Note: the PDK is modified. The flow below ran on IHP SG13G2 with a modified .lib file, in which the cells' delays, pin capacitances and power were randomly rescaled. The results are therefore not those of the original IHP SG13G2. The other PDK files (.lef, .gds, wire RC) are unchanged.

[src/rtl/sel_capture_fifo.sv]
// Capture FIFO: stores din on every clock where sel is high and hands samples
// to a consumer over valid/ready; rejected captures are counted in drop_cnt.
module sel_capture_fifo #(
    parameter int WIDTH = 8,
    parameter int DEPTH = 4
) (
    input  logic                       clk,
    input  logic                       rstn,
    input  logic                       sel,
    input  logic [WIDTH-1:0]           din,
    output logic                       dout_valid,
    input  logic                       dout_ready,
    output logic [WIDTH-1:0]           dout,
    output logic [$clog2(DEPTH):0]     count,
    output logic                       full,
    output logic                       empty,
    output logic [7:0]                 drop_cnt
);

    localparam int AW = $clog2(DEPTH);
    localparam int CW = AW + 1;

    logic [WIDTH-1:0] r_mem [DEPTH];
    logic [AW-1:0]    r_wp;
    logic [AW-1:0]    r_rp;
    logic [CW-1:0]    r_count;
    logic [7:0]       r_drop;

    logic w_full;
    logic w_empty;
    logic w_pop;
    logic w_push;
    logic w_drop;

    assign w_full  = (r_count == CW'(DEPTH));
    assign w_empty = (r_count == '0);
    assign w_pop   = !w_empty && dout_ready;
    // A full FIFO still accepts a capture when the head leaves in the same cycle.
    assign w_push  = sel && (!w_full || w_pop);
    assign w_drop  = sel && w_full && !w_pop;

    // Storage is deliberately left out of reset.
    always_ff @(posedge clk) begin
        if (w_push) begin
            r_mem[r_wp] <= din;
        end
    end

    always_ff @(posedge clk or negedge rstn) begin
        if (!rstn) begin
            r_wp    <= '0;
            r_rp    <= '0;
            r_count <= '0;
            r_drop  <= '0;
        end else begin
            if (w_push) begin
                r_wp <= r_wp + AW'(1);
            end
            if (w_pop) begin
                r_rp <= r_rp + AW'(1);
            end
            case ({w_push, w_pop})
                2'b10:   r_count <= r_count + CW'(1);
                2'b01:   r_count <= r_count - CW'(1);
                default: r_count <= r_count;
            endcase
            if (w_drop && (r_drop != 8'hFF)) begin
                r_drop <= r_drop + 8'd1;
            end
        end
    end

    assign dout_valid = !w_empty;
    assign dout       = w_empty ? '0 : r_mem[r_rp];
    assign count      = r_count;
    assign full       = w_full;
    assign empty      = w_empty;
    assign drop_cnt   = r_drop;

endmodule

[config.mk]
export PLATFORM = ihp-sg13g2
export DESIGN_NAME = sel_capture_fifo
export DESIGN_NICKNAME = d
export VERILOG_FILES = /design/src/rtl/sel_capture_fifo.sv
export SDC_FILE = /design/constraint.sdc
export NUM_CORES = 1
export LEC_CHECK = 0
export BUFFER_PORTS_ARGS = -buffer_cell sg13g2_buf_2
export CORE_UTILIZATION = 30
export CTS_CLUSTER_DIAMETER = 200
export CTS_CLUSTER_SIZE = 4
export DETAILED_ROUTE_END_ITERATION = 12
export LIB_FILES = /design/modified/sg13g2_stdcell_typ_1p20V_25C.lib
export PLACE_DENSITY = 0.48
export SYNTH_ARGS = -nofsm -noshare
export SYNTH_HDL_FRONTEND = slang
export SYNTH_SLANG_ARGS = --single-unit
[constraint.sdc]
create_clock -name clk -period 0.9 [get_ports clk]
set_input_delay 0.135 -clock clk [delete_from_list [all_inputs] [get_ports clk]]
set_output_delay 0.135 -clock clk [all_outputs]
set_load 0.02 [all_outputs]
[ihp-sg13g2_excerpts/config.mk]
# From ihp-sg13g2/config.mk (excerpt)
# The design's config.mk overrides what is set with ?=.
export DONT_USE_CELLS += \
sg13g2_lgcp_1 \
sg13g2_sighold \
sg13g2_slgcp_1 \
sg13g2_dfrbp_2
export IO_PLACER_V ?= Metal2
export IO_PLACER_H ?= Metal3
export MIN_ROUTING_LAYER    ?= Metal2
export MAX_ROUTING_LAYER    ?= Metal5
[ihp-sg13g2_excerpts/tech.lef]
# From ihp-sg13g2/lef/sg13g2_tech.lef (excerpt)
LAYER Metal2
  TYPE ROUTING ;
  DIRECTION VERTICAL ;
  PITCH 0.48 ;
  WIDTH 0.20 ;
END Metal2
LAYER Metal3
  TYPE ROUTING ;
  DIRECTION HORIZONTAL ;
  PITCH 0.42 ;
  WIDTH 0.20 ;
END Metal3
LAYER Metal4
  TYPE ROUTING ;
  DIRECTION VERTICAL ;
  PITCH 0.48 ;
  WIDTH 0.20 ;
END Metal4
LAYER Metal5
  TYPE ROUTING ;
  DIRECTION HORIZONTAL ;
  PITCH 0.42 ;
  WIDTH 0.20 ;
END Metal5
# From ihp-sg13g2/lef/sg13g2_stdcell.lef (excerpt)
SITE CoreSite
  CLASS CORE ;
  SIZE 0.48 BY 3.78 ;
END CoreSite
[ihp-sg13g2_excerpts/setRC.tcl]
# From ihp-sg13g2/setRC.tcl (excerpt)
# Resistance in kohm and capacitance in pF, per um of wire. Final timing uses extracted values instead.
set_layer_rc -layer Metal2 -resistance 2.53519E-03 -capacitance 1.69121E-04
set_layer_rc -layer Metal3 -resistance 1.54329E-03 -capacitance 1.82832E-04
set_layer_rc -layer Metal4 -resistance 6.31424E-04 -capacitance 1.66454E-04
set_layer_rc -layer Metal5 -resistance 6.84051E-04 -capacitance 8.57431E-05
set_wire_rc -signal -resistance 2.07259E-03 -capacitance 1.73072E-04
set_wire_rc -clock -resistance 2.48603E-03 -capacitance 1.44812E-04
[ihp-sg13g2_excerpts/modified/cells.lib]
/* Modified .lib (not the original IHP SG13G2 values) */
/* Excerpt of the modified library that the flow read. Cells: for some kinds of gate, the type with
   the most instances after synthesis (run 1). It also covers part of the worst setup path after
   synthesis (run 1). Delay tables are given for some arcs of that path, cut to the rows and columns
   near its slews and loads. Where several tables fit an arc's edges, the slowest sets its delay;
   tables that set no delay on this path are left out. Further tables are examples, with their first
   few index points only. Everything else is left out. */
/* /design/modified/sg13g2_stdcell_typ_1p20V_25C.lib (modified) */
library (sg13g2_stdcell_typ_1p20V_25C) {
  delay_model : table_lookup;
  capacitive_load_unit (1,pf);
  leakage_power_unit : "1pW";
  time_unit : "1ns";
  voltage_unit : "1V";
  input_threshold_pct_fall : 50;
  input_threshold_pct_rise : 50;
  nom_voltage : 1.2;
  output_threshold_pct_fall : 50;
  output_threshold_pct_rise : 50;
  slew_lower_threshold_pct_fall : 20;
  slew_lower_threshold_pct_rise : 20;
  slew_upper_threshold_pct_fall : 80;
  slew_upper_threshold_pct_rise : 80;
  power_lut_template (POWER_7x7ds1) {
    variable_1 : input_transition_time;
    variable_2 : total_output_net_capacitance;
  }
  lu_table_template (TIMING_DELAY_7x7ds1) {
    variable_1 : input_net_transition;
    variable_2 : total_output_net_capacitance;
  }
  power_lut_template (passive_POWER_7x1ds1) {
    variable_1 : input_transition_time;
  }
  cell (sg13g2_a21oi_1) {
    area : 9.072;
    cell_leakage_power : 130.504;
    pin (Y) {
      direction : "output";
      function : "!((A1*A2)+B1)";
      timing () {
        related_pin : "A1";
        timing_sense : negative_unate;
        timing_type : combinational;
        cell_rise (TIMING_DELAY_7x7ds1) {
          index_1 ("0.0186, 0.0966, 0.174");
          index_2 ("0.001, 0.0234, 0.039");
          values ( \
            "0.0295534, 0.112583, 0.169304", \
            "0.0457681, 0.133032, 0.19002", \
            "0.0546441, 0.150225, 0.207938" \
          );
        }
      }
    }
    pin (A1) {
      direction : "input";
      capacitance : 0.00244128;
      rise_capacitance : 0.0024186;
      fall_capacitance : 0.00246396;
    }
    pin (A2) {
      direction : "input";
      capacitance : 0.00247009;
      rise_capacitance : 0.00250761;
      fall_capacitance : 0.00243256;
    }
    pin (B1) {
      direction : "input";
      capacitance : 0.00233141;
      rise_capacitance : 0.00238853;
      fall_capacitance : 0.00227431;
    }
  }
  cell (sg13g2_and4_1) {
    area : 14.5152;
    cell_leakage_power : 264.322;
    pin (X) {
      direction : "output";
      function : "(A*B*C*D)";
      timing () {
        related_pin : "A";
        timing_sense : positive_unate;
        timing_type : combinational;
        cell_rise (TIMING_DELAY_7x7ds1) {
          index_1 ("0.0186, 0.0966");
          index_2 ("0.001, 0.0234, 0.039");
          values ( \
            "0.0750968, 0.129789, 0.159864", \
            "0.0949476, 0.150093, 0.180114" \
          );
        }
      }
    }
    pin (A) {
      direction : "input";
      capacitance : 0.00163514;
      rise_capacitance : 0.00162592;
      fall_capacitance : 0.00164437;
    }
    pin (B) {
      direction : "input";
      capacitance : 0.0017221;
      rise_capacitance : 0.00174588;
      fall_capacitance : 0.0016983;
    }
    pin (C) {
      direction : "input";
      capacitance : 0.00171892;
      rise_capacitance : 0.00174913;
      fall_capacitance : 0.00168871;
    }
    pin (D) {
      direction : "input";
      capacitance : 0.00172441;
      rise_capacitance : 0.00176114;
      fall_capacitance : 0.00168768;
    }
  }
  cell (sg13g2_buf_2) {
    area : 9.072;
    pin (X) {
      direction : "output";
      function : "A";
      timing () {
        related_pin : "A";
        timing_sense : positive_unate;
        timing_type : combinational;
        cell_fall (TIMING_DELAY_7x7ds1) {
          index_1 ("0.0186, 0.0966");
          index_2 ("0.001, 0.0468, 0.078");
          values ( \
            "0.0506696, 0.101731, 0.130896", \
            "0.0807828, 0.132924, 0.162159" \
          );
        }
      }
    }
    pin (A) {
      direction : "input";
      capacitance : 0.00240972;
      rise_capacitance : 0.00244996;
      fall_capacitance : 0.00236948;
    }
  }
  cell (sg13g2_buf_8) {
    area : 23.5872;
    cell_leakage_power : 651.129;
    pin (X) {
      direction : "output";
      function : "A";
    }
    pin (A) {
      direction : "input";
      capacitance : 0.00788052;
      rise_capacitance : 0.00801214;
      fall_capacitance : 0.0077489;
    }
  }
  cell (sg13g2_dfrbpq_1) {
    area : 48.9888;
    cell_leakage_power : 484.99;
    pin (Q) {
      direction : "output";
      function : "IQ";
      timing () {
        related_pin : "CLK";
        timing_sense : non_unate;
        timing_type : rising_edge;
        cell_fall (TIMING_DELAY_7x7ds1) {
          index_1 ("0.0186, 0.0966");
          index_2 ("0.0234, 0.039");
          values ( \
            "0.144291, 0.168174", \
            "0.170329, 0.194306" \
          );
        }
      }
    }
    pin (CLK) {
      direction : "input";
      capacitance : 0.00243732;
      rise_capacitance : 0.00261303;
      fall_capacitance : 0.00223232;
      internal_power () {
        rise_power (passive_POWER_7x1ds1) {
          index_1 ("0.0186, 0.0966");
          values ( \
            "0.0107154, 0.0103407" \
          );
        }
      }
    }
    pin (D) {
      direction : "input";
      capacitance : 0.00124927;
      rise_capacitance : 0.00124039;
      fall_capacitance : 0.00125815;
    }
    pin (RESET_B) {
      direction : "input";
      capacitance : 0.00447626;
      rise_capacitance : 0.004485;
      fall_capacitance : 0.00446897;
    }
    ff (IQ,IQN) {
      clear : "RESET_B'";
      clocked_on : "CLK";
      next_state : "D";
    }
  }
  cell (sg13g2_inv_1) {
    area : 5.4432;
    cell_leakage_power : 63.6332;
    pin (Y) {
      direction : "output";
      function : "!(A)";
      timing () {
        related_pin : "A";
        timing_sense : negative_unate;
        timing_type : combinational;
        cell_fall (TIMING_DELAY_7x7ds1) {
          index_1 ("0.0966, 0.174");
          index_2 ("0.001, 0.0234, 0.039, 0.0648");
          values ( \
            "0.0194453, 0.0577465, 0.0761862, 0.104693", \
            "0.0246993, 0.0744285, 0.0961243, 0.12733" \
          );
        }
      }
    }
    pin (A) {
      direction : "input";
      capacitance : 0.00289612;
      rise_capacitance : 0.00294839;
      fall_capacitance : 0.00284387;
    }
  }
  cell (sg13g2_mux2_1) {
    area : 18.144;
    cell_leakage_power : 315.314;
    pin (X) {
      direction : "output";
      function : "(!S*A0)+(S*A1)";
      timing () {
        related_pin : "A0";
        timing_sense : positive_unate;
        timing_type : combinational;
        cell_rise (TIMING_DELAY_7x7ds1) {
          index_1 ("0.0186, 0.0966");
          index_2 ("0.001, 0.0234, 0.039");
          values ( \
            "0.037326, 0.070691, 0.0916632", \
            "0.0541046, 0.0876269, 0.108645" \
          );
        }
      }
      internal_power () {
        related_pin : "S";
        rise_power (POWER_7x7ds1) {
          index_1 ("0.0186, 0.0966, 0.174");
          index_2 ("0.001, 0.0234");
          values ( \
            "0.0157936, 0.0164558", \
            "0.0156346, 0.0162633", \
            "0.0155804, 0.0160858" \
          );
        }
      }
    }
    pin (A0) {
      direction : "input";
      capacitance : 0.00280836;
      rise_capacitance : 0.00285124;
      fall_capacitance : 0.00276546;
    }
    pin (A1) {
      direction : "input";
      capacitance : 0.00291346;
      rise_capacitance : 0.00295617;
      fall_capacitance : 0.00287074;
    }
    pin (S) {
      direction : "input";
      capacitance : 0.00510081;
      rise_capacitance : 0.00514756;
      fall_capacitance : 0.00505407;
    }
  }
  cell (sg13g2_nand2_1) {
    area : 7.2576;
    cell_leakage_power : 100.745;
    pin (Y) {
      direction : "output";
      function : "!(A*B)";
    }
    pin (A) {
      direction : "input";
      capacitance : 0.00253962;
      rise_capacitance : 0.00257632;
      fall_capacitance : 0.00250291;
    }
    pin (B) {
      direction : "input";
      capacitance : 0.00262075;
      rise_capacitance : 0.00272451;
      fall_capacitance : 0.00251698;
    }
  }
  cell (sg13g2_nand3_1) {
    area : 9.072;
    pin (Y) {
      direction : "output";
      function : "!(A*B*C)";
      timing () {
        related_pin : "C";
        timing_sense : negative_unate;
        timing_type : combinational;
        cell_rise (TIMING_DELAY_7x7ds1) {
          index_1 ("0.0186, 0.0966, 0.174");
          index_2 ("0.001, 0.0234");
          values ( \
            "0.0197736, 0.0604133", \
            "0.0389048, 0.087943", \
            "0.0499462, 0.110375" \
          );
        }
      }
    }
    pin (A) {
      direction : "input";
      capacitance : 0.0025342;
      rise_capacitance : 0.00256585;
      fall_capacitance : 0.00250254;
    }
    pin (B) {
      direction : "input";
      capacitance : 0.00264835;
      rise_capacitance : 0.00274112;
      fall_capacitance : 0.00255558;
    }
    pin (C) {
      direction : "input";
      capacitance : 0.00262167;
      rise_capacitance : 0.00272822;
      fall_capacitance : 0.00251512;
    }
  }
  cell (sg13g2_nor2b_1) {
    area : 9.072;
    cell_leakage_power : 114.627;
    pin (Y) {
      direction : "output";
      function : "!(A+!B_N)";
      internal_power () {
        related_pin : "B_N";
        rise_power (POWER_7x7ds1) {
          index_1 ("0.0186, 0.0966, 0.174");
          index_2 ("0.001, 0.0234");
          values ( \
            "0.00733461, 0.00761578", \
            "0.00716713, 0.00752702", \
            "0.00711107, 0.00744163" \
          );
        }
      }
    }
    pin (A) {
      direction : "input";
      capacitance : 0.0026896;
      rise_capacitance : 0.00275759;
      fall_capacitance : 0.00262161;
    }
    pin (B_N) {
      direction : "input";
      capacitance : 0.00208466;
      rise_capacitance : 0.00211244;
      fall_capacitance : 0.00205688;
    }
  }
  cell (sg13g2_nor3_2) {
    area : 16.3296;
    pin (Y) {
      direction : "output";
      function : "!(A+B+C)";
      timing () {
        related_pin : "A";
        timing_sense : negative_unate;
        timing_type : combinational;
        cell_rise (TIMING_DELAY_7x7ds1) {
          index_1 ("0.0186, 0.0966, 0.174");
          index_2 ("0.001, 0.0468");
          values ( \
            "0.0363066, 0.142747", \
            "0.049343, 0.156973", \
            "0.057083, 0.168276" \
          );
        }
      }
    }
    pin (A) {
      direction : "input";
      capacitance : 0.00529891;
      rise_capacitance : 0.0052384;
      fall_capacitance : 0.00535943;
    }
    pin (B) {
      direction : "input";
      capacitance : 0.00529166;
      rise_capacitance : 0.00529014;
      fall_capacitance : 0.00529316;
    }
    pin (C) {
      direction : "input";
      capacitance : 0.0051261;
      rise_capacitance : 0.0052837;
      fall_capacitance : 0.0049685;
    }
  }
  cell (sg13g2_o21ai_1) {
    area : 9.072;
    cell_leakage_power : 132.972;
    pin (Y) {
      direction : "output";
      function : "!((A1+A2)*B1)";
      timing () {
        related_pin : "A1";
        timing_sense : negative_unate;
        timing_type : combinational;
        cell_rise (TIMING_DELAY_7x7ds1) {
          index_1 ("0.0186, 0.0966");
          index_2 ("0.001, 0.0234, 0.039");
          values ( \
            "0.0367628, 0.122995, 0.182041", \
            "0.0524416, 0.140818, 0.20002" \
          );
        }
      }
    }
    pin (A1) {
      direction : "input";
      capacitance : 0.00262981;
      rise_capacitance : 0.00270206;
      fall_capacitance : 0.00255756;
    }
    pin (A2) {
      direction : "input";
      capacitance : 0.00260567;
      rise_capacitance : 0.00275148;
      fall_capacitance : 0.00245985;
    }
    pin (B1) {
      direction : "input";
      capacitance : 0.00250351;
      rise_capacitance : 0.0025737;
      fall_capacitance : 0.00243332;
    }
  }
  cell (sg13g2_or2_1) {
    area : 9.072;
    cell_leakage_power : 171.194;
    pin (X) {
      direction : "output";
      function : "(A+B)";
      timing () {
        related_pin : "A";
        timing_sense : positive_unate;
        timing_type : combinational;
        cell_rise (TIMING_DELAY_7x7ds1) {
          index_1 ("0.0186, 0.0966, 0.174");
          index_2 ("0.001, 0.0234, 0.039");
          values ( \
            "0.0276197, 0.0599471, 0.0812293", \
            "0.0458299, 0.0784137, 0.0997219", \
            "0.0575735, 0.0905834, 0.111871" \
          );
        }
      }
    }
    pin (A) {
      direction : "input";
      capacitance : 0.0021725;
      rise_capacitance : 0.00216418;
      fall_capacitance : 0.00218081;
    }
    pin (B) {
      direction : "input";
      capacitance : 0.00202147;
      rise_capacitance : 0.00206708;
      fall_capacitance : 0.00197584;
    }
  }
  cell (sg13g2_tiehi) {
    area : 7.2576;
    cell_leakage_power : 101.035;
    pin (L_HI) {
      direction : "output";
      function : "1";
    }
  }
  cell (sg13g2_xnor2_1) {
    area : 14.5152;
    cell_leakage_power : 272.674;
    pin (Y) {
      direction : "output";
      function : "!(A^B)";
      timing () {
        related_pin : "B";
        timing_sense : positive_unate;
        timing_type : combinational;
        when : "A";
        cell_rise (TIMING_DELAY_7x7ds1) {
          index_1 ("0.0186, 0.0966, 0.174");
          index_2 ("0.001, 0.0234");
          values ( \
            "0.0367588, 0.0728438", \
            "0.0541787, 0.0910775", \
            "0.0657067, 0.103088" \
          );
        }
      }
    }
    pin (A) {
      direction : "input";
      capacitance : 0.00522826;
      rise_capacitance : 0.00525913;
      fall_capacitance : 0.0051974;
    }
    pin (B) {
      direction : "input";
      capacitance : 0.00473213;
      rise_capacitance : 0.00475194;
      fall_capacitance : 0.00471232;
    }
  }
}
Results with the modified .lib:
### Word-level counts from Yosys, hierarchy flattened

Memory sizes are Yosys's and may differ from the RTL's.
Index checks and enable logic that the tools add are counted.

| storage, ports and cells | value |
|---|---|
| bits in writable memories | 32 |
| memories | 1 |
| logic and storage cells | 29 |
| register bits after elaboration | 15 |
| output and inout bits | 22 |

Memories:

| memory | depth | bits a word | read ports | clocked after memory_dff | wr ports | RTL line | text |
|---|---|---|---|---|---|---|---|
| r_mem | 4 | 8 | 1 | 0 | 1 | 23 | `logic [WIDTH-1:0] r_mem [DEPTH];` |

| operators by class | value |
|---|---|
| $add $sub $neg | 5 |
| eq/ne operators | 4 |
| reduce and logical (&&, ||, !) cells | 11 |
| multiplexer cells | 4 |

Operators by type and width:

| cell | count |
|---|---|
| $add A8 B1 Y8 const B | 1 |
| $mux W8 | 1 |
| $ne A8 B8 Y1 const B | 1 |
| $pmux W3 S2 | 1 |
| $logic_and A1 B1 Y1 | 5 |
| $add A2 B1 Y2 const B | 2 |
| $add A3 B1 Y3 const B | 1 |
| $eq A3 B3 Y1 const B | 1 |
| $logic_not A1 Y1 | 3 |
| $logic_not A3 Y1 | 1 |
| $sub A3 B1 Y3 const B | 1 |
| $eq A2 B1 Y1 const B | 1 |
| $eq A2 B2 Y1 const B | 1 |
| $mux W1 | 2 |
| $reduce_bool A2 Y1 | 1 |
| $logic_or A1 B1 Y1 | 1 |

### Depth between registers and ports, before layout

Gate-level depths: netlist (run 1).

| logic depth | value |
|---|---|
| depth in word-level cells | 7 |
| depth in mapped cells | 5 |

### Worst setup path before layout (run 1)

Ideal clock, no wire load.

| timing | value |
|---|---|
| path kind | register to register |
| from | register r_count[0], in the netlist count[0] |
| to | register r_rp[1] |
| cell stages (with the launch flop) | 6 |
| arrival | 0.533 ns |
| clock period less this slack | 0.615 ns |
| data required time | 0.818 ns |
| library setup time | 0.082 ns |
| setup slack | 0.285 ns |
| path buffers | 1 |
| path through | dfrbpq_1 -> buf_2 -> nor3_2 -> inv_1 -> nand3_1 -> xnor2_1 |

| on the way | value |
|---|---|
| longest elaborated chain between the ends | 3 |

RTL lines:

| element | RTL line | text |
|---|---|---|
| from (decl) | 26 | `logic [CW-1:0] r_count;` |
| from (signal assigned) | 63 | `2'b10: r_count <= r_count + CW'(1);` |
| from (signal assigned) | 64 | `2'b01: r_count <= r_count - CW'(1);` |
| from (signal assigned) | 65 | `default: r_count <= r_count;` |
| $logic_not A3 Y1 | 36 | `assign w_empty = (r_count == '0);` |
| net empty | 16 | `output logic empty,` |
| $logic_not A1 Y1 | -- |  |
| net dout_valid | 11 | `output logic dout_valid,` |
| $logic_and A1 B1 Y1 | 37 | `assign w_pop = !w_empty && dout_ready;` |
| to (signal assigned) | 60 | `r_rp <= r_rp + AW'(1);` |
| to (decl) | 25 | `logic [AW-1:0] r_rp;` |

The timed path passes the listed nets, and every way through them passes these cells.
A chain may end at the register's enable or synchronous reset.

### Worst setup path after layout (run 1)

| timing | value |
|---|---|
| from | register r_rp[1] |
| to | output dout[5] |

| on the way | value |
|---|---|
| longest elaborated chain between the ends | 2 |

RTL lines:

| element | RTL line | text |
|---|---|---|
| $mem_v2 Z4 W8 | -- |  |
| $mux W8 | 74 | `assign dout = w_empty ? '0 : r_mem[r_rp];` |
| to (decl) | 13 | `output logic [WIDTH-1:0] dout,` |

No other way between the ends.

### Cells and area after synthesis (run 1), for the excerpt's cell types

Cells by type:

| cell type | count | total area (µm²) |
|---|---|---|
| dfrbpq_1 | 47 | 2302.5 |
| mux2_1 | 36 | 653.2 |
| nor2b_1 | 13 | 117.9 |
| nand2_1 | 8 | 58.1 |
| inv_1 | 7 | 38.1 |
| xnor2_1 | 5 | 72.6 |
| o21ai_1 | 5 | 45.4 |
| buf_8 | 4 | 94.3 |
| a21oi_1 | 4 | 36.3 |
| nand3_1 | 4 | 36.3 |
| buf_2 | 3 | 27.2 |
| and4_1 | 2 | 29.0 |
| or2_1 | 2 | 18.1 |
| nor3_2 | 1 | 16.3 |
| tiehi | 1 | 7.3 |
| other types (14) | 34 | 571.5 |
| all cells | 176 | 4124.1 |

### Cell delays on the worst setup path before layout (run 1)

Ideal clock, no wire load.

| start of the path | value |
|---|---|
| path kind | register to register |
| clock arrival at the launching flip-flop | 0.0000 ns |

Arc by arc:

| cell type | arc | transitions | input transition (ns) | fanout | load (pF) | arc delay (ns) | output arrival (ns) |
|---|---|---|---|---|---|---|---|
| dfrbpq_1 | CLK -> Q | rise -> fall | 0.0000 | 3 | 0.0252 | 0.1408 | 0.1408 |
| buf_2 | A -> X | fall -> fall | 0.0580 | 10 | 0.0299 | 0.0984 | 0.2392 |
| nor3_2 | A -> Y | fall -> rise | 0.0483 | 10 | 0.0450 | 0.1440 | 0.3832 |
| inv_1 | A -> Y | rise -> fall | 0.1620 | 3 | 0.0250 | 0.0740 | 0.4573 |
| nand3_1 | C -> Y | fall -> rise | 0.0539 | 1 | 0.0048 | 0.0359 | 0.4932 |
| xnor2_1 | B -> Y | rise -> rise | 0.0292 | 1 | 0.0012 | 0.0395 | 0.5327 |

| at the end point | value |
|---|---|
| arrival | 0.5327 ns |
| data required time | 0.8179 ns |
| setup slack | 0.2852 ns |

Results with the modified .lib:
==> results of run 1 <==
-- cell usage after synthesis (all sizes together) --
cell type  instances
a21o               1
a21oi              4
a22oi              1
and2               2
and3               2
and4               2
buf               10
dfrbpq            47
inv                7
mux2              36
mux4               8
nand2              8
nand2b             3
nand3              4
nand3b             1
nand4              4
nor2               5
nor2b             13
nor3               3
nor4               1
o21ai              5
or2                2
or4                1
tiehi              1
xnor2              5
-- registers in the layout, indices dropped and copies added, names as in the netlist --
register / flops
count: 3
drop_cnt: 8
r_mem: 32
r_wp: 2
r_rp: 2
-- layout make-up --
class	count	area [um2]	area share, %
Clock buffer	10	140	2.94
Multi-Input combinational cell	111	1620	34.1
Sequential cell	47	2300	48.5
Timing Repair Buffer	46	417	8.79
Tie cell	32	232	4.89
Inverter	7	38.1	0.802
-- layer usage --
metal | up-vias | GRT usage (%) | wire [um] | share of wire [%]
Metal1 | 795 | - | - | -
Metal2 | 613 | 9.86 | 3510 | 53
Metal3 | 2 | 7.06 | 3120 | 47
Metal4 | 0 | 0 | 6 | 0.090
Metal5 | - | 0 | 0 | 0
-- worst max-delay path: stages, from the launching register on --
cell and delay [ns]:
dfrbpq_1 0.18, buf_2 0.13, mux4_1 0.08, nor2b_1 0.03
buf_2 0.07
-- path summary, 6_finish.rpt --
check                         start     endpoint  slack (ns)
max in group asynchronous      rstn  drop_cnt[6]        0.60
hold / removal               din[4]  r_mem[2][4]        0.08
min in group asynchronous      rstn      r_wp[1]        0.14
setup / recovery            r_rp[1]      dout[5]        0.08
hold reg to reg             r_wp[0]      r_wp[0]        0.18
setup reg to reg           count[1]  r_mem[0][3]        0.09
-- stage by stage --
step | utilization [%] | area (um2) | power [mW] | setup slack, ns
after detailed placement | 34.7 | 4590 | 7.98 | 0.0514
after CTS | 35.8 | 4740 | 9.07 | 0.0117
after floorplan | - | 4350 | 7.13 | 0.285
after global routing | 35.9 | 4750 | 9.47 | 0.00155
final | 35.9 | 4750 | 8.97 | 0.0831
after global placement | 34.7 | 4590 | 7.97 | 0.0822
-- power breakdown --
group,total (mW),switching (mW),internal [mW]
clock,1.03,0.424,0.603
sequential,4.31,0.371,3.94
combinational,3.63,1.07,2.56
total,8.97,1.87,7.10
-- cells by family after synthesis --
group | count (synthesis)
AO/OA/AOI/OAI | 11
XOR/XNOR | 5
buffers and inverters | 17
flip-flops | 47
multiplexers | 44
other | 1
AND/OR/NAND/NOR | 51
-- what timing repair did --
action | CTS | global route
gates resized for setup | 2 | 0
hold buffers | 0 | 0
pin swaps | 0 | 1
setup buffers | 0 | 2
endpoints found under the setup margin | 6 | 6
==> flow_summary.yaml, run 1 <==
run_status:
  outcome: "finished clean"
timing:
  period_share_pct: 90.8
  rsz0062_at_grt: "no"
  hold_slack_ns: 0.0841
  fmax_mhz: 1220
  drv_fanout: 0
  setup_tns_ns: 0
  fin_skew_ns: 0.00272
  slew_viol_final: 0
  setup_viol: 0
  hold_viol: 0
  worst_pin_slew_ns: 0.469
  fin_crit_ns: 0.817
  maxSlewHeadroom_pct: 81.3
routing:
  wirelength_mm: 6.64
  vias: 1410
  ant_nets: 0
  drt_iter0_markers: 49
  drcViolationCount: 0
  vias_per_cell: 5.57
  drt_pass1_iterations: 4
  drt-wirelength-per-cell_um: 26.3
setup_path:
  critPathArrivalTime_ns: 0.68
  worstPathRequired_ns: 0.76
  ff2ff_path_depth: 4
  worstSetupEndpointType: "output port"
  cp_max_fo: 5
  path_class: "reg -> out"
  startpoint_type: "flop"
synthesis:
  synth-seq-cells: 47
  yosys-top-cells-area: "dfrbpq_1 56%, mux2_1 16%, mux4_1 7.4%, nor2b_1 2.9%, buf_8 2.3%"
  synth_cells: 176
  synth_xor_area_share_pct: 1.76
  seq_area_frac_synth_pct: 55.8
  synth_comb_area_leader: "multiplexers"
  synth.avg_cell_area_um2: 23.4
  yosys_warnings: 1
  yosys.area.top_type_share_pct: 55.8
  yosysTopAreaCell: "dfrbpq_1"
  synth-compound-area-share_pct: 2.55
  synth_cell_types: 29
  yosys.area_share.simple_pct: 11.7
  synth_mux_area_share_pct: 23.2
  synth.cell_area_um2: 4120
placed_design:
  place_inst: 241
  gp_congestion: 0.478
  port_buffers: 33
  post-dp-hpwl_mm: 4.84
floorplan:
  rows: 30
  coreArea_um2: 13200
  fp.dieH_um: 152
  die_area_um2: 23200
  initial_utilization_pct: 31.2
  well_tap_count: 0
  die_w_um: 152
  pin_count: 34
flow_run:
  maxCapViolations: 0
worst_hold_path:
  hold_depth: 2
  min_path_type: "in -> reg"
clocking:
  ctsLongestPathBuffers: 2
  root_buffer: "buf_4"
  numCtsBuffers: 9
  clock-sinks: 47
  cts_tree: "built"
  h-tree-depth: 3
  clk_latency_ns: 0.18
  clkSlewWorstSetupHoldPaths_ns: 0.04
final_layout:
  final_cell_mix: "46 x dfrbpq_1, 38 x buf_2, 36 x mux2_1"
  diodes: 0
  mostFrequentLayoutCell: "dfrbpq_1"
  area_growth_pct: 15.2
  nets: 266
  fin_cells: 253
  fill_cells: 838
  drive_gt1_share_pct: 19.8
global_route:
  gr-total-overflow: 0
  grt_pass1_wl_mm: 10.5
  grt_pass1_vias: 1587
  grt_max_degree: 9
  track_usage_pct: 4.15
  antenna_found_initial: 0
power:
  power.leakage_nw: 924
  peakVddDrop_uv: 13200
  powerDensity_nw_per_um2: 1890
No activity file was read; power rests on OpenSTA's default activity.
==> inputs of run 2 (changes only) <==
==> constraint.sdc (replaced) <==
create_clock -name clk -period 0.8 [get_ports clk]
set_input_delay 0.12 -clock clk [delete_from_list [all_inputs] [get_ports clk]]
set_output_delay 0.12 -clock clk [all_outputs]
set_load 0.02 [all_outputs]
Results with the modified .lib:
==> run 2 against run 1 <==
Effect of this change:
- routed wire length rose by 3.6%
- clock skew barely moved
- first-iteration DRC count rose by 57%
- hold slack got worse by 0.015 ns
- sequential power rose by 12%
- die area did not move
- highest routed layer unchanged
==> flow_summary.yaml, run 2 (synthesis results as in run 1) <==
run_status:
  outcome: "finished clean"
final_layout:
  area_growth_pct: 23.8
  drive_gt1_share_pct: 26.8
  mostFrequentLayoutCell: "dfrbpq_1"
  nets: 274
  largest_reg_flops: 32
  diodes: 0
  regMostFlops: "r_mem"
  final_cell_mix: "45 x dfrbpq_1, 36 x mux2_1, 32 x tiehi"
power:
  power.leakage_nw: 894
  peakVddDrop_uv: 23900
  powerDensity_nw_per_um2: 2310
routing:
  drcViolationCount: 0
  dr_wl_metal3_mm: 3.10
  wirelength_mm: 6.88
  ant_nets: 0
  vias_per_cell: 5.46
  metal2Wirelength_mm: 3.78
  drt_pass1_iterations: 4
  drt-wirelength-per-cell_um: 26.4
  metal4WireLength_um: 6
  top_layer: "Metal4"
  vias: 1425
  drt_iter0_markers: 77
flow_run:
  maxCapViolations: 0
timing:
  worst_pin_slew_ns: 0.201
  maxSlewHeadroom_pct: 92.0
  fin_skew_ns: 0.00302
  drv_fanout: 0
  rsz0062_at_grt: "yes"
  setup_viol: 0
  hold_slack_ns: 0.0690
  fmax_mhz: 1310
  fin_crit_ns: 0.763
  hold_viol: 0
  setup_tns_ns: 0
  slew_viol_final: 0
  period_share_pct: 95.3
clocking:
  numCtsBuffers: 9
  h-tree-depth: 3
  clkSlewWorstSetupHoldPaths_ns: 0.04
  clk_latency_ns: 0.18
  clock-sinks: 47
  root_buffer: "buf_4"
  ctsLongestPathBuffers: 2
  cts_tree: "built"
floorplan:
  pin_count: 34
  die_area_um2: 23200
  initial_utilization_pct: 31.2
  die_w_um: 152
  rows: 30
  well_tap_count: 0
  fp.dieH_um: 152
  coreArea_um2: 13200
global_route:
  grt_pass1_vias: 1593
  track_usage_pct: 4.32
  antenna_found_initial: 0
  grt_max_degree: 9
  gr-total-overflow: 0
  grt_pass1_wl_mm: 10.9
setup_path:
  path_buf_inv: 3
  cp_max_fo: 6
  crit_path_cell_trace: "buf_8, nor3_2, buf_8, nor2b_2, buf_8"
  worstSetupEndpointType: "output port"
  critPathArrivalTime_ns: 0.64
  startpoint_type: "flop"
  critical_path.max_stage_delay_ns: 0.13
  crit_path_frequent_cell: "buf_8"
  path_class: "reg -> out"
  crit_family: "buffers and inverters"
  worstPathRequired_ns: 0.68
  slowest_stage: "dfrbpq_2"
placed_design:
  gp_congestion: 0.479
  post-dp-hpwl_mm: 5.06
  port_buffers: 33
worst_hold_path:
  min_path_type: "in -> reg"
## run 2: changes by cell type in the layout (fill, tap and decap cells not counted), moves of 2 or more
cell     before  now
buf_2        38   28
buf_4         9   11
buf_8         1   17
nor2b_1      13    5
nor2b_2       0    8
## run 2: per-stage QoR
step / cells / cell area [um2] / setup WS [ns] / power [mW] / util, %
after global routing: 261 / 5100 / -0.0446 / 12.4 / 38.6
after global placement: 246 / 4650 / 0.0382 / 9.08 / 35.1
after floorplan: 207 / 4350 / 0.185 / 8.02 / -
after CTS: 257 / 4850 / -0.0109 / 10.6 / 36.7
after detailed placement: 246 / 4650 / 0.00991 / 9.10 / 35.1
final: 261 / 5100 / 0.0372 / 11.8 / 38.6
## run 2: layout make-up
class	count	area (um2)
clock buffer	10	140
multi-input combinational	111	1650
inverter	7	39.9
sequential	47	2310
fill	819	8120
tie	32	232
timing repair buffer	54	733
## run 2: path summary, 6_finish.rpt
path / startpoint / endpoint / slack (ns) / depth (start not counted)
setup / recovery: count[0] / dout[6] / 0.04 / 5
hold / removal: din[3] / r_mem[2][3] / 0.07 / 2
setup reg to reg: count[0] / r_mem[1][1] / 0.08 / 7
hold reg to reg: drop_cnt[3] / drop_cnt[3] / 0.19 / 2
max in group asynchronous: rstn / count[2] / 0.52 / 2
min in group asynchronous: rstn / drop_cnt[7] / 0.12 / 1
## run 2: power by group
| group | switching, mW | internal, mW |
|---|---|---|
| clock network | 0.473 | 0.679 |
| logic | 1.40 | 4.41 |
| registers | 0.381 | 4.43 |
| total | 2.26 | 9.52 |
## run 2: worst reg2reg max path: cells and delay by family (launching register included)
kind	cells	stage delay [ns]
simple gates	3	0.22
mux	1	0.06
flops	1	0.13
buf+inv	3	0.23
## run 2: what timing repair did
item	4_1_cts	5_1_grt
hold buffers	0	0
resized for setup	10	26
setup endpoints to repair	10	26
gates cloned	0	0
pin swaps	1	2
setup buffers	2	4
## run 2: per-layer routing
layer / GRT usage [%] / vias up
Metal3: 7.05 / 6
Metal2: 10.6 / 610
Metal4: 0 / 0
Metal5: 0 / -
Metal1: - / 809
==> inputs of run 3 (changes only) <==
--- a/config.mk
+++ b/config.mk
@@ -12,6 +12,7 @@
 export DETAILED_ROUTE_END_ITERATION = 12
 export LIB_FILES = /design/modified/sg13g2_stdcell_typ_1p20V_25C.lib
 export PLACE_DENSITY = 0.48
+export SETUP_SLACK_MARGIN = 0.15
 export SYNTH_ARGS = -nofsm -noshare
 export SYNTH_HDL_FRONTEND = slang
 export SYNTH_SLANG_ARGS = --single-unit
Results with the modified .lib:
==> run 3 against run 2 <==
Effect of this change:
- die area did not move
- flip-flop and latch count unchanged
- maximum frequency shrank 0.71%
- clock power barely moved
- routed wire length rose by 2.3%
==> flow_summary.yaml, run 3 (synthesis results as in run 1) <==
run_status:
  outcome: "finished clean"
timing:
  setup_ws_ns: 0.0317
  setup_tns_ns: 0
  hold_viol: 0
  setup_viol: 0
  fmax_mhz: 1300
  rsz0062_at_grt: "yes"
  slew_viol_final: 0
  maxSlewHeadroom_pct: 95.4
  period_share_pct: 96.0
  worst_pin_slew_ns: 0.116
  fin_crit_ns: 0.768
  drv_fanout: 0
  fin_skew_ns: 0.00140
  hold_slack_ns: 0.0696
setup_path:
  crit_start: "count[0]"
  worstSetupEndpointType: "output port"
  path_class: "reg -> out"
  critical_path.max_stage_delay_ns: 0.13
  rr_endpoint: "drop_cnt[6]"
  crit_path_frequent_cell: "buf_8"
  cp_max_fo: 6
  ff2ff_path_depth: 7
  rr_startpoint: "count[1]"
  reg2reg_slack_ns: 0.10
  worstPathRequired_ns: 0.68
  slowest_stage: "dfrbpq_2"
  startpoint_type: "flop"
  crit_path_cell_trace: "buf_8, nor3_2, buf_8, nor2b_2, buf_8"
  crit_path_end: "dout[6]"
  critPathArrivalTime_ns: 0.65
routing:
  drt_pass1_iterations: 4
  drt-wirelength-per-cell_um: 26.0
  drcViolationCount: 0
  vias_per_cell: 5.46
  drt_iter0_markers: 86
  wirelength_mm: 7.04
  vias: 1479
  ant_nets: 0
global_route:
  antenna_found_initial: 0
  gr-total-overflow: 0
  track_usage_pct: 4.38
  grt_pass1_wl_mm: 11.0
  grt_max_degree: 9
  grt_pass1_vias: 1601
final_layout:
  regMostFlops: "r_mem"
  diodes: 0
  largest_reg_flops: 32
  area_growth_pct: 29.8
  nets: 284
  mostFrequentLayoutCell: "dfrbpq_1"
  fin_cells: 271
  final_cell_mix: "43 x dfrbpq_1, 36 x mux2_1, 32 x tiehi"
  fill_cells: 813
  drive_gt1_share_pct: 32.1
clocking:
  numCtsBuffers: 9
  clkSlewWorstSetupHoldPaths_ns: 0.04
  clock-sinks: 47
  root_buffer: "buf_4"
  h-tree-depth: 3
  ctsLongestPathBuffers: 2
  clk_latency_ns: 0.18
  cts_tree: "built"
  ctsHoldBuffers: 0
flow_run:
  maxCapViolations: 0
power:
  powerDensity_nw_per_um2: 2310
  fin_total_pwr_mw: 12.4
  power.leakage_nw: 867
  peakVddDrop_uv: 23900
floorplan:
  pin_count: 34
  coreArea_um2: 13200
  initial_utilization_pct: 31.2
  rows: 30
  die_w_um: 152
  fp.dieH_um: 152
  die_area_um2: 23200
  well_tap_count: 0
worst_hold_path:
  hold_depth: 2
  min_path_type: "in -> reg"
placed_design:
  place_inst: 246
  port_buffers: 33
  pre_cts_slack_ns: 0.00991
  post-dp-hpwl_mm: 5.06
  gp_congestion: 0.479
[run 3: cell count changes in the layout (fill, tap and decap cells not counted), sizes merged]
cell | before | now
buf | 64 | 74
[run 3: repair_timing]
action                     CTS  global route
hold endpoints to repair     0             0
pin swaps                    3             7
gates resized for setup     28            33
setup buffers                4            11
setup endpoints to repair   42            45
[run 3: area by class of cell]
cell class / instances / area [um2] / area share, %
Multi-Input combinational cell: 111 / 1680 / 31.5
Timing Repair Buffer: 64 / 947 / 17.7
Sequential cell: 47 / 2310 / 43.2
Inverter: 7 / 39.9 / 0.746
Clock buffer: 10 / 140 / 2.61
Tie cell: 32 / 232 / 4.34
[run 3: worst min path at each step]
| stage | startpoint | end | slack (ns) |
|---|---|---|---|
| finish | din[3] | r_mem[2][3] | 0.07 |
| global route | din[5] | r_mem[1][5] | 0.05 |
| CTS | din[2] | r_mem[0][2] | 0.06 |
| floorplan | r_wp[0] | r_wp[0] | 0.17 |
| detailed placement | r_wp[0] | r_wp[0] | 0.18 |
| global placement | r_wp[0] | r_wp[0] | 0.18 |
[run 3: critical path: cells and delay by family (launching register included)]
family	cells	cell delay, ns
buffers and inverters	3	0.22
flip-flops	1	0.13
AND/OR/NAND/NOR	2	0.13
[run 3: metal layers]
layer   vias to the layer above  wire, um  track usage [%]
Metal5                        -         0                0
Metal4                        0         5                0
Metal3                        4      3130             7.05
Metal2                      644      3900             10.9
Metal1                      831         -                -
[run 3: per-stage QoR]
stage	utilization (%)	area, um2
floorplan	-	4350
global placement	35.1	4650
detailed placement	35.1	4650
CTS	37.9	5010
global route	40.5	5350
finish	40.5	5350
[run 3: report_power, final]
group | switching (mW) | total, mW | internal [mW]
logic | 1.48 | 6.39 | 4.91
registers | 0.374 | 4.81 | 4.44
clock network | 0.480 | 1.16 | 0.679
total | 2.33 | 12.4 | 10.0
